===== config.mk =====
export PLATFORM = ihp-sg13g2
export DESIGN_NAME = muntjac_csr_access_ctrl
export DESIGN_NICKNAME = d
export VERILOG_FILES = /design/src/rtl/muntjac_csr_access_ctrl_pkg.sv /design/src/rtl/muntjac_csr_access_ctrl_rr_arb.sv /design/src/rtl/muntjac_csr_access_ctrl.sv
export SDC_FILE = /design/constraint.sdc
export NUM_CORES = 1
export LEC_CHECK = 0
export ABC_AREA = 1
export ABC_CLOCK_PERIOD_IN_PS = 1760
export BUFFER_PORTS_ARGS = -buffer_cell sg13g2_buf_2
export CAP_MARGIN = 20
export CORE_MARGIN = 20
export CORE_UTILIZATION = 45
export DETAILED_ROUTE_END_ITERATION = 7
export GPL_ROUTABILITY_DRIVEN = 1
export GPL_TIMING_DRIVEN = 0
export PLACE_DENSITY_LB_ADDON = 0.15
export SLEW_MARGIN = 30
export SYNTH_ARGS = -nofsm -noshare
export SYNTH_HDL_FRONTEND = slang
export SYNTH_HIERARCHICAL = 1
export SYNTH_SLANG_ARGS = --single-unit

===== constraint.sdc =====
create_clock -name clk_i -period 1.76 [get_ports clk_i]
set_clock_uncertainty 0.2 [all_clocks]
set_input_delay 0.352 -clock clk_i [delete_from_list [all_inputs] [get_ports clk_i]]
set_output_delay 0.352 -clock clk_i [all_outputs]
set_load 0.05 [all_outputs]

===== src/rtl/muntjac_csr_access_ctrl_pkg.sv =====
// Shared CSR definitions: access ops, privilege levels and the CSR addresses the
// access controller refers to.
package muntjac_csr_access_ctrl_pkg;

    typedef enum logic [1:0] {
        CSR_OP_READ = 2'd0,
        CSR_OP_RW   = 2'd1,
        CSR_OP_RS   = 2'd2,
        CSR_OP_RC   = 2'd3
    } csr_op_e;

    typedef enum logic [1:0] {
        PRIV_U = 2'd0,
        PRIV_S = 2'd1,
        PRIV_M = 2'd3
    } priv_lvl_e;

    typedef logic [11:0] csr_t;

    localparam csr_t CSR_SATP         = 12'h180;
    localparam csr_t CSR_MSTATUS      = 12'h300;
    localparam csr_t CSR_CYCLE        = 12'hC00;
    localparam csr_t CSR_HPMCOUNTER31 = 12'hC1F;
    localparam csr_t CSR_MVENDORID    = 12'hF11;

    // Set/clear with an all-zero mask is a pure read and must not touch the CSR.
    function automatic logic csr_write_intent(csr_op_e op, logic wdata_nz);
        unique case (op)
            CSR_OP_RW:           return 1'b1;
            CSR_OP_RS, CSR_OP_RC: return wdata_nz;
            default:             return 1'b0;
        endcase
    endfunction

endpackage


===== src/rtl/muntjac_csr_access_ctrl_rr_arb.sv =====
// Two-input round-robin arbiter: a lone request always wins, and a tie goes to the
// side that did not win the previous advance.
module muntjac_rr_arb2 (
    input  logic       clk_i,
    input  logic       rst_ni,
    input  logic [1:0] req_i,
    input  logic       advance_i,
    output logic [1:0] gnt_o
);

    logic prio_q, prio_d;  // 1: requester 1 wins a tie

    always_comb begin
        case (req_i)
            2'b01:   gnt_o = 2'b01;
            2'b10:   gnt_o = 2'b10;
            2'b11:   gnt_o = prio_q ? 2'b10 : 2'b01;
            default: gnt_o = 2'b00;
        endcase
        prio_d = prio_q;
        if (advance_i && (gnt_o != 2'b00)) begin
            prio_d = gnt_o[0];
        end
    end

    always_ff @(posedge clk_i or negedge rst_ni) begin
        if (!rst_ni) begin
            prio_q <= 1'b0;
        end else begin
            prio_q <= prio_d;
        end
    end

endmodule


===== src/rtl/muntjac_csr_access_ctrl.sv =====
// CSR read-modify-write sequencer for core and debug requesters with privilege checks.
// Optional counter gating via mcounteren/scounteren: define MUNTJAC_CSR_COUNTEREN_EN.
module muntjac_csr_access_ctrl
    import muntjac_csr_access_ctrl_pkg::*;
#(
    parameter int unsigned XLEN = 64
) (
    input  logic                 clk_i,
    input  logic                 rst_ni,
    input  logic [1:0]           req_valid_i,
    output logic [1:0]           req_ready_o,
    input  logic [1:0][11:0]     req_addr_i,
    input  logic [1:0][1:0]      req_op_i,
    input  logic [1:0][XLEN-1:0] req_wdata_i,
    input  logic [1:0][1:0]      req_priv_i,
    output logic                 resp_valid_o,
    input  logic                 resp_ready_i,
    output logic                 resp_id_o,
    output logic [XLEN-1:0]      resp_rdata_o,
    output logic                 resp_illegal_o,
    output logic                 csr_re_o,
    output logic                 csr_we_o,
    output logic [11:0]          csr_addr_o,
    output logic [XLEN-1:0]      csr_wdata_o,
    input  logic [XLEN-1:0]      csr_rdata_i,
    input  logic                 csr_unimpl_i,
    input  logic [31:0]          mcounteren_i,
    input  logic [31:0]          scounteren_i
);

    typedef enum logic [1:0] {StIdle, StRead, StWrite, StResp} state_e;

    state_e          state_q, state_d;
    csr_t            addr_q, addr_d;
    csr_op_e         op_q, op_d;
    logic [XLEN-1:0] wdata_q, wdata_d;
    logic            id_q, id_d;
    logic            illegal_q, illegal_d;
    logic [XLEN-1:0] rdata_q, rdata_d;

    logic [1:0]      gnt;
    logic            sel;
    csr_t            in_addr;
    csr_op_e         in_op;
    logic [XLEN-1:0] in_wdata;
    logic [1:0]      in_priv;
    logic            pre_illegal;
    logic [XLEN-1:0] new_val;

    muntjac_rr_arb2 u_arb (
        .clk_i    (clk_i),
        .rst_ni   (rst_ni),
        .req_i    ((state_q == StIdle) ? req_valid_i : 2'b00),
        .advance_i((state_q == StIdle) && (req_valid_i != 2'b00)),
        .gnt_o    (gnt)
    );

    assign req_ready_o = gnt;
    assign sel         = gnt[1];

    always_comb begin
        in_addr     = req_addr_i[sel];
        in_op       = csr_op_e'(req_op_i[sel]);
        in_wdata    = req_wdata_i[sel];
        in_priv     = sel ? PRIV_M : req_priv_i[sel];
        pre_illegal = (in_addr[9:8] > in_priv) ||
                      ((in_addr[11:10] == 2'b11) && csr_write_intent(in_op, |in_wdata));
`ifdef MUNTJAC_CSR_COUNTEREN_EN
        if (!sel && (in_addr >= CSR_CYCLE) && (in_addr <= CSR_HPMCOUNTER31)) begin
            if ((in_priv == PRIV_U) &&
                !(mcounteren_i[in_addr[4:0]] && scounteren_i[in_addr[4:0]])) begin
                pre_illegal = 1'b1;
            end
            if ((in_priv == PRIV_S) && !mcounteren_i[in_addr[4:0]]) begin
                pre_illegal = 1'b1;
            end
        end
`endif
    end

`ifndef MUNTJAC_CSR_COUNTEREN_EN
    logic unused_counteren;
    assign unused_counteren = ^{mcounteren_i, scounteren_i};
`endif

    always_comb begin
        case (op_q)
            CSR_OP_RW: new_val = wdata_q;
            CSR_OP_RS: new_val = csr_rdata_i | wdata_q;
            CSR_OP_RC: new_val = csr_rdata_i & ~wdata_q;
            default:   new_val = csr_rdata_i;
        endcase
    end

    always_comb begin
        state_d     = state_q;
        addr_d      = addr_q;
        op_d        = op_q;
        wdata_d     = wdata_q;
        id_d        = id_q;
        illegal_d   = illegal_q;
        rdata_d     = rdata_q;
        csr_we_o    = 1'b0;
        csr_wdata_o = '0;
        unique case (state_q)
            StIdle: begin
                if (gnt != 2'b00) begin
                    addr_d    = in_addr;
                    op_d      = in_op;
                    wdata_d   = in_wdata;
                    id_d      = sel;
                    illegal_d = pre_illegal;
                    rdata_d   = '0;
                    state_d   = pre_illegal ? StResp : StRead;
                end
            end
            StRead: state_d = StWrite;
            StWrite: begin
                // Storage data arrives this cycle, so the write strobe is combinational.
                illegal_d = csr_unimpl_i;
                rdata_d   = csr_unimpl_i ? '0 : csr_rdata_i;
                if (!csr_unimpl_i && csr_write_intent(op_q, |wdata_q)) begin
                    csr_we_o    = 1'b1;
                    csr_wdata_o = new_val;
                end
                state_d = StResp;
            end
            StResp: begin
                if (resp_ready_i) begin
                    state_d = StIdle;
                end
            end
        endcase
    end

    always_ff @(posedge clk_i or negedge rst_ni) begin
        if (!rst_ni) begin
            state_q   <= StIdle;
            addr_q    <= '0;
            op_q      <= CSR_OP_READ;
            wdata_q   <= '0;
            id_q      <= 1'b0;
            illegal_q <= 1'b0;
            rdata_q   <= '0;
        end else begin
            state_q   <= state_d;
            addr_q    <= addr_d;
            op_q      <= op_d;
            wdata_q   <= wdata_d;
            id_q      <= id_d;
            illegal_q <= illegal_d;
            rdata_q   <= rdata_d;
        end
    end

    assign csr_re_o       = (state_q == StRead);
    assign csr_addr_o     = addr_q;
    assign resp_valid_o   = (state_q == StResp);
    assign resp_id_o      = id_q;
    assign resp_rdata_o   = rdata_q;
    assign resp_illegal_o = illegal_q;

endmodule


==> impl_metrics.yaml, run 1 <==
status:
  status: "finished with violations"
  violations: "max-fanout violations, negative setup slack"
die:
  rows: 48
  initial_core_util: 0.465
  chipHeight_um: 227
  dieWidth_um: 227
  dieArea_sq_um: 51700
  ios: 441
  taps: 0
  core_area_sq_um: 34000
worst_setup_path:
  crit_path_end_kind: "output pin"
  worstSetupPathType: "flop to output pin"
  r2r-end: "resp_illegal_o"
  r2r-start: "state_q[0]"
  arrival_ns: 1.84
  r2r_cells: 22
  cp_max_fo: 8
  reg2reg_slack_ns: -0.52
  cp_data_required_time_ns: 1.21
  cp-start-kind: "flop"
power_and_ir_drop:
  vdd_drop_max_mv: 24.5
  power.share.sequential: 0.336
  combPwrFrac: 0.493
  cellLeakagePower_nw: 743
  pwr-share-clk: 0.171
  switchingPower_mw: 8.40
  power_mw: 23.1
  p_per_area_nw_per_um2: 836
  p_int_mw: 14.7
  switching_share: 0.364
yosys:
  synthCells: 1124
  yosysWarningCount: 4
  synth.area.top_cells: "dfrbpq_1 (46%), nand2_1 (13%), o21ai_1 (8.4%), nor2_1 (7.9%), mux2_1 (6.3%)"
  synthTopCellsByCount: "nand2_1 (278), nor2_1 (173), dfrbpq_1 (147), o21ai_1 (147), inv_1 (116)"
  synth_top_area_frac: 0.456
  synth.most_common_cell: "nand2_1"
  syn_area_sq_um: 15800
  seq_area_frac_synth: 0.456
  synth_cell_types: 27
  syn-num-nets: 1418
  avgSynthCellArea_sq_um: 14.1
  synth-seq-cells: 147
  yosys.area.top_type: "dfrbpq_1"
  ys.flop_type: "dfrbpq_1"
global_route:
  grt_pass1_wl_mm: 81.7
  grt_antenna_before_repair: 0
  grt_pass1_vias: 10300
  grt_max_degree: 17
  grt-ovfl-total: 0
  grt_usage: 0.145
worst_hold_path:
  min_path_cells: 3
  min_delay_worst_endpoint: "csr_addr_o[3]"
  min_from: "req_addr_i[15]"
  min_path_type: "primary input to flop"
timing:
  rsz0062_at_grt: "true"
  hold_viol: 0
  fmax_mhz: 419
  timing.final.ws_setup_ns: -0.627
  drv_fanout: 1
  tightest_slew_ns: 0.363
  setup_viol: 212
  hold-worst-slack_ns: 0.0344
  tns_ns: -57.34
  report.final.slew_viol_count: 0
  fin_crit_ns: 2.39
  slew_headroom: 0.855
  period_share: 1.36
clocking:
  cts_max_path_buffers: 3
  htreeDepth: 5
  numClockSinks: 147
  cts_buffers: 49
  cts.clk_slew.worst_paths_ns: 0.03
  clock_tree.root_cell: "buf_8"
  cts_tree: "built"
  clk_latency_ns: 0.37
detailed_routing:
  wl_metal2_mm: 30.1
  final_antenna_net_count: 0
  wl_metal4_mm: 4.42
  vias: 10800
  wl_metal3_mm: 27.4
  first_iter_violations: 767
  wirelength_mm: 62.0
  dr.pass1.iters: 5
  vias_per_cell: 5.99
  drc: 0
  drt-wirelength-per-cell_um: 34.3
finish:
  diodes: 0
  synthToLayoutAreaGrowth_pct: 74.9
  fin_nets: 2089
  drive_gt1_frac: 0.408
place:
  dp.final_hpwl_mm: 44.8
  dp_slack_ns: -1.51
  portBuffers: 374
  place_congestion: 0.589
run:
  cap_violations: 0
-- worst max-delay path by stage --
stage,start,endpoint
after floorplan,req_valid_i[1],state_q[1]
after global routing,wdata_q[47],csr_wdata_o[48]
after CTS,wdata_q[46],csr_wdata_o[26]
after global placement,rst_ni,resp_rdata_o[52]
final,wdata_q[58],csr_wdata_o[26]
after detailed placement,req_valid_i[1],resp_illegal_o
-- sequential cells by signal, summed over array words and instances, names as in the netlist --
name / count
state_q: 2
u_arb/prio_q: 1
resp_id_o: 1
op_q: 2
wdata_q: 64
resp_illegal_o: 1
csr_addr_o: 12
resp_rdata_o: 64
-- area by class of cell --
cell class,count,area [sq um]
fill,1218,6330
clock inverter,13,70.8
inverter,118,686
clock buffer,49,1500
timing repair buffer,625,8690
multi-input combinational,786,7670
sequential,147,7220
buffer,68,1790
-- cell families (layout without fill, tap and decap cells) --
family,Yosys count,after routing,share of synthesized area
compound gates,217,217,0.132
mux,55,55,0.0632
buf+inv,191,873,0.102
flops,147,147,0.456
xor+xnor,1,1,0.000919
simple gates,513,513,0.246
-- critical path, cell delays in order (launching register included) --
cell      delay [ns]
dfrbpq_1        0.21
nor4_1          0.21
nand4_1         0.26
nor4_1          0.19
or2_1           0.13
buf_8           0.09
buf_16          0.08
buf_8           0.08
buf_16          0.08
nor2_2          0.04
buf_8           0.10
-- per-layer routing --
metal   part of all wire  GRT usage  vias to the layer above
Metal5            0.0010          0                        -
Metal4             0.071     0.0110                        6
Metal3              0.44      0.236                      554
Metal2              0.49      0.347                     5144
Metal1                 -          -                     5113
-- power groups by stage --
stage	Clock (mW)	Combinational, mW	Sequential [mW]
after global placement	0	7.22	7.58
after detailed placement	0	7.73	7.59
after floorplan	0	3.70	8.73
final	3.96	11.4	7.75
after CTS	3.95	9.25	7.61
after global routing	4.11	11.9	7.86
-- cell usage in the layout (no fill, tap or decap), types with 3 or more instances in the layout --
| cell | count |
|---|---|
| o21ai_1 | 147 |
| nand2_2 | 90 |
| a22oi_1 | 64 |
| mux2_1 | 55 |
| buf_8 | 125 |
| nand2_1 | 192 |
| nand2b_1 | 23 |
| nor4_1 | 9 |
| nor2_1 | 103 |
| buf_16 | 85 |
| dfrbpq_1 | 134 |
| dlygate4sd3_1 | 70 |
| a21oi_2 | 3 |
| nand3_1 | 4 |
| buf_1 | 131 |
| buf_4 | 15 |
| inv_1 | 126 |
| nor4_2 | 8 |
| buf_2 | 316 |
| dfrbpq_2 | 13 |
| nand4_1 | 3 |
| a21oi_1 | 3 |
| nor2_2 | 71 |
-- per-stage QoR --
step / instance area, sq um / util / cells
3_3_place_gp: 19300 / 0.567 / 1498
4_1_cts: 25200 / 0.740 / 1767
5_1_grt: 27600 / 0.814 / 1806
6_report: 27600 / 0.814 / 1806
3_5_place_dp: 20000 / 0.588 / 1594
2_1_floorplan: 15900 / - / 1124
-- repair_timing --
action / in CTS / in global routing
pin swaps: 31 / 30
setup buffers: 44 / 60
hold buffers: 70 / 0
resized for setup: 340 / 244
endpoints found under the setup margin: 213 / 212
hold endpoints to repair: 71 / 0
(Power assumes the default switching activity.)
==> run 2, diff against run 1 <==
SETUP_SLACK_MARGIN = 0.4   (was default)
==> impl_metrics.yaml, run 2 (synthesized netlist as in run 1, its figures left out) <==
global_route:
  grt_max_degree: 17
  grt_antenna_before_repair: 0
  grt_usage: 0.155
  grt_pass1_wl_mm: 87.6
  grt_pass1_vias: 10800
  grt-ovfl-total: 0
die:
  initial_core_util: 0.465
  chipHeight_um: 227
  taps: 0
  dieArea_sq_um: 51700
  dieWidth_um: 227
  core_area_sq_um: 34000
  ios: 441
  rows: 48
clocking:
  clk_latency_ns: 0.37
  cts.clk_slew.worst_paths_ns: 0.03
  htreeDepth: 5
  cts_tree: "built"
  numClockSinks: 147
  cts_buffers: 49
  clock_tree.root_cell: "buf_8"
  cts_max_path_buffers: 3
worst_setup_path:
  slowest_stage: "dfrbpq_2"
  r2r-end: "state_q[1]"
  arrival_ns: 2.69
  r2r_cells: 28
  crit_path_end_kind: "flop"
  cp-start-kind: "flop"
  cp_max_fo: 2
  worstSetupPathType: "flop to flop"
  cp_data_required_time_ns: 1.82
  r2r-start: "state_q[0]"
  worst_path_largest_cell_delay_ns: 0.21
  reg2reg_slack_ns: -0.87
detailed_routing:
  dr.pass1.iters: 5
  vias: 11600
  final_antenna_net_count: 0
  drt-wirelength-per-cell_um: 36.1
  drc: 0
  vias_per_cell: 6.18
  wl_metal2_mm: 32.4
  wirelength_mm: 67.7
  first_iter_violations: 1045
  wl_metal3_mm: 29.1
  wl_metal4_mm: 5.96
finish:
  final_cell_mix: "buf_2 (351), nand2_1 (182), buf_1 (158), o21ai_1 (147), dfrbpq_1 (137)"
  fill_cells: 1140
  fin_nets: 2160
  fin_util: 0.840
  synthToLayoutAreaGrowth_pct: 80.7
  diodes: 0
  final_common_cell: "buf_2"
  drive_gt1_frac: 0.424
status:
  status: "finished with violations"
  violations: "max-fanout violations, negative setup slack"
timing:
  fin_crit_ns: 2.63
  slew_headroom: 0.864
  fmax_mhz: 380
  tns_ns: -153.30
  hold_viol: 0
  hold-worst-slack_ns: 0.0236
  report.final.slew_viol_count: 0
  period_share: 1.50
  setup_viol: 213
  rsz0062_at_grt: "true"
  timing.final.ws_setup_ns: -0.872
  drv_fanout: 1
  tightest_slew_ns: 0.342
place:
  place_congestion: 0.591
  portBuffers: 374
  dp.final_hpwl_mm: 44.5
power_and_ir_drop:
  p_per_area_nw_per_um2: 844
  vdd_drop_max_mv: 14.0
  cellLeakagePower_nw: 709
worst_hold_path:
  min_path_cells: 3
  min_path_type: "primary input to flop"
  min_delay_worst_endpoint: "csr_addr_o[1]"
  min_from: "req_addr_i[13]"
run:
  cap_violations: 0
[run 2: cell count changes in the layout (fill, tap and decap cells not counted), sizes merged]
cell and change:
buf +71
[run 2: area by class of cell]
class	instances	area, sq um	share of cell area
repair buffers	691	9480	0.332
clock inverters	13	70.8	0.00248
multi-input cells	786	7710	0.270
plain buffers	73	1850	0.0648
clock buffers	49	1500	0.0527
inverters	118	719	0.0252
flip-flops and latches	147	7220	0.253
[run 2: where the power goes]
group / internal [mW] / switching [mW]
clock: 2.72 / 1.30
combinational: 5.69 / 6.64
sequential: 6.78 / 0.969
total: 15.2 / 8.90
[run 2: worst max-delay path: cells and delay by family, from the launching register on]
kind,cells,cell delay (ns)
flops,1,0.21
simple gates,5,0.33
buf+inv,23,1.80
[run 2: worst max-delay path by stage]
| stage | start | end | slack, ns | cells after the start |
|---|---|---|---|---|
| finish | state_q[0] | state_q[1] | -0.87 | 28 |
| global route | state_q[0] | resp_illegal_o | -0.99 | 25 |
| CTS | wdata_q[20] | csr_wdata_o[45] | -0.71 | 11 |
| detailed placement | req_valid_i[0] | resp_rdata_o[60] | -1.46 | 17 |
| global placement | rst_ni | resp_rdata_o[50] | -0.89 | 1 |
| floorplan | req_valid_i[1] | state_q[1] | -0.22 | 17 |
[run 2: metrics by stage]
stage	setup WS (ns)	instance area, sq um	cells	power [mW]
2_1_floorplan	-0.224	16300	1124	12.7
3_3_place_gp	-0.887	19700	1498	15.1
3_5_place_dp	-1.46	20400	1594	15.6
4_1_cts	-0.712	27200	1846	22.3
5_1_grt	-0.991	28500	1877	24.9
6_report	-0.872	28500	1877	24.1
[run 2: per-layer routing]
layer   share of wire  global-route usage
Metal2           0.48               0.371
Metal3           0.43               0.248
Metal4          0.088              0.0147
Metal5         0.0044                   0
[run 2: timing repair]
action	in CTS	in global routing
pin swaps	49	43
gates cloned	0	0
endpoints found under the setup margin	223	232
hold buffers	70	0
hold endpoints to repair	71	0
gates resized for setup	429	155
setup buffers	120	31
==> run 3, diff against run 2 <==
CORE_ASPECT_RATIO = 0.8   (was default)
TNS_END_PERCENT = 5   (was default)
==> impl_metrics.yaml, run 3 (synthesized netlist as in run 1, its figures left out) <==
status:
  status: "finished with violations"
  violations: "max-fanout violations, negative setup slack"
finish:
  final_cells: 1764
  final_cell_mix: "buf_2 (319), nand2_1 (226), o21ai_1 (147), dfrbpq_1 (136), nor2_1 (132)"
  fill_cells: 1451
  final_common_cell: "buf_2"
  fin_nets: 2047
  area.sequential_sq_um: 7220
  multiInputGateArea_sq_um: 7450
  synthToLayoutAreaGrowth_pct: 63.2
  fin_util: 0.758
  diodes: 0
  drive_gt1_frac: 0.375
detailed_routing:
  wirelength_mm: 59.2
  drc: 0
  final_antenna_net_count: 0
  vias: 10400
  first_iter_violations: 643
  dr.pass1.iters: 5
  vias_per_cell: 5.92
  drt-wirelength-per-cell_um: 33.5
die:
  dieArea_sq_um: 51800
  initial_core_util: 0.465
  chipHeight_um: 208
  rows: 43
  ios: 441
  taps: 0
  core_area_sq_um: 34000
  dieWidth_um: 250
timing:
  tightest_slew_ns: 0.319
  hold_viol: 0
  report.final.slew_viol_count: 0
  setup_viol: 212
  timing.final.ws_setup_ns: -0.681
  period_share: 1.39
  fmax_mhz: 410
  fin_crit_ns: 2.44
  rsz0062_at_grt: "true"
  drv_fanout: 1
  slew_headroom: 0.873
global_route:
  grt-ovfl-total: 0
  grt_util_metal3: 0.243
  grt-busiest-layer: "Metal2"
  grt_use_metal2: 0.354
  use_metal4: 0.00412
  grt_pass1_wl_mm: 83.5
  grt_usage: 0.147
  grt_pass1_vias: 10500
  grt_max_degree: 17
  grt_antenna_before_repair: 0
worst_hold_path:
  min_path_type: "primary input to flop"
power_and_ir_drop:
  power.share.sequential: 0.353
  pwr-share-clk: 0.182
  p_int_mw: 13.9
  power_mw: 21.9
  p_per_area_nw_per_um2: 848
  vdd_drop_max_mv: 18.1
  combPwrFrac: 0.465
  cellLeakagePower_nw: 795
  switching_share: 0.366
  switchingPower_mw: 8.00
clocking:
  cts_max_path_buffers: 3
  htreeDepth: 5
  cts.clk_slew.worst_paths_ns: 0.03
  cts_tree: "built"
  clock_tree.root_cell: "buf_8"
  numClockSinks: 147
  clk_latency_ns: 0.37
  cts_buffers: 49
place:
  dp.final_hpwl_mm: 44.4
  portBuffers: 374
  place_congestion: 0.605
  dp_cells: 1594
worst_setup_path:
  slowest_stage: "nand4_1"
  crit_chain: "nor4_1 > nand4_1 > nor4_2 > or2_1 > buf_2 > buf_8 > buf_16 > buf_8 > buf_16 > nor2_2 > buf_8"
  cp_data_required_time_ns: 1.21
  cp_common_cell: "buf_8"
  worst_path_largest_cell_delay_ns: 0.26
  arrival_ns: 1.89
  cp-start-kind: "flop"
  crit_path_end_kind: "output pin"
  worstSetupPathType: "flop to output pin"
  cp_max_fo: 8
run:
  cap_violations: 0
-- run 3: worst max-delay path: cells and delay by family (launching register included) --
| family | cells | cell delay (ns) |
|---|---|---|
| buffers and inverters | 6 | 0.49 |
| DFF | 1 | 0.21 |
| and+or+nand+nor | 5 | 0.81 |
-- run 3: cell type report --
type                            instances  share of cell area
Timing Repair Buffer                  578               0.291
Multi-Input combinational cell        786               0.289
Sequential cell                       147               0.280
Clock buffer                           49              0.0583
Buffer                                 73              0.0531
Inverter                              118              0.0260
Clock inverter                         13             0.00274
-- run 3: per-stage QoR --
stage	setup TNS [ns]	worst slack (ns)	cell area, sq um	hold slack, ns
floorplan	-21.57	-0.224	15900	0.0889
global placement	-195.26	-0.926	19300	0.0767
detailed placement	-224.85	-1.67	20000	0.0807
CTS	-63.52	-0.726	25400	0.00525
global route	-94.16	-0.790	25800	0.00448
finish	-75.94	-0.681	25800	0.0201
-- run 3: power groups by stage --
| stage | Combinational [mW] | Clock (mW) | Sequential, mW |
|---|---|---|---|
| global route | 10.8 | 4.14 | 7.81 |
| finish | 10.2 | 3.99 | 7.71 |
| detailed placement | 7.70 | 0 | 7.58 |
| CTS | 9.71 | 3.96 | 7.60 |
| floorplan | 3.70 | 0 | 8.73 |
| global placement | 7.23 | 0 | 7.57 |
-- run 3: path summary, 6_finish.rpt --
path                                     to  slack [ns]  cells past startpoint        startpoint
max                         csr_wdata_o[50]       -0.68                     11       wdata_q[35]
min                           csr_addr_o[1]        0.02                      3    req_addr_i[13]
max reg2reg                      state_q[1]       -0.50                     23        state_q[1]
min reg2reg                resp_rdata_o[55]        0.09                      2  resp_rdata_o[55]
max in group asynchronous       wdata_q[60]        0.46                      5            rst_ni
min in group asynchronous       wdata_q[38]        0.15                      2            rst_ni
-- run 3: what timing repair did --
action	4_1_cts	5_1_grt
pin swaps	16	18
gates resized for setup	344	75
hold buffers	68	0
setup buffers	39	1
endpoints found under the setup margin	221	216
hold endpoints to repair	69	0
-- run 3: routing by layer --
metal	wire (um)	part of all wire
Metal2	29200	0.49
Metal3	26900	0.45
Metal4	2960	0.050
Metal5	84	0.0014
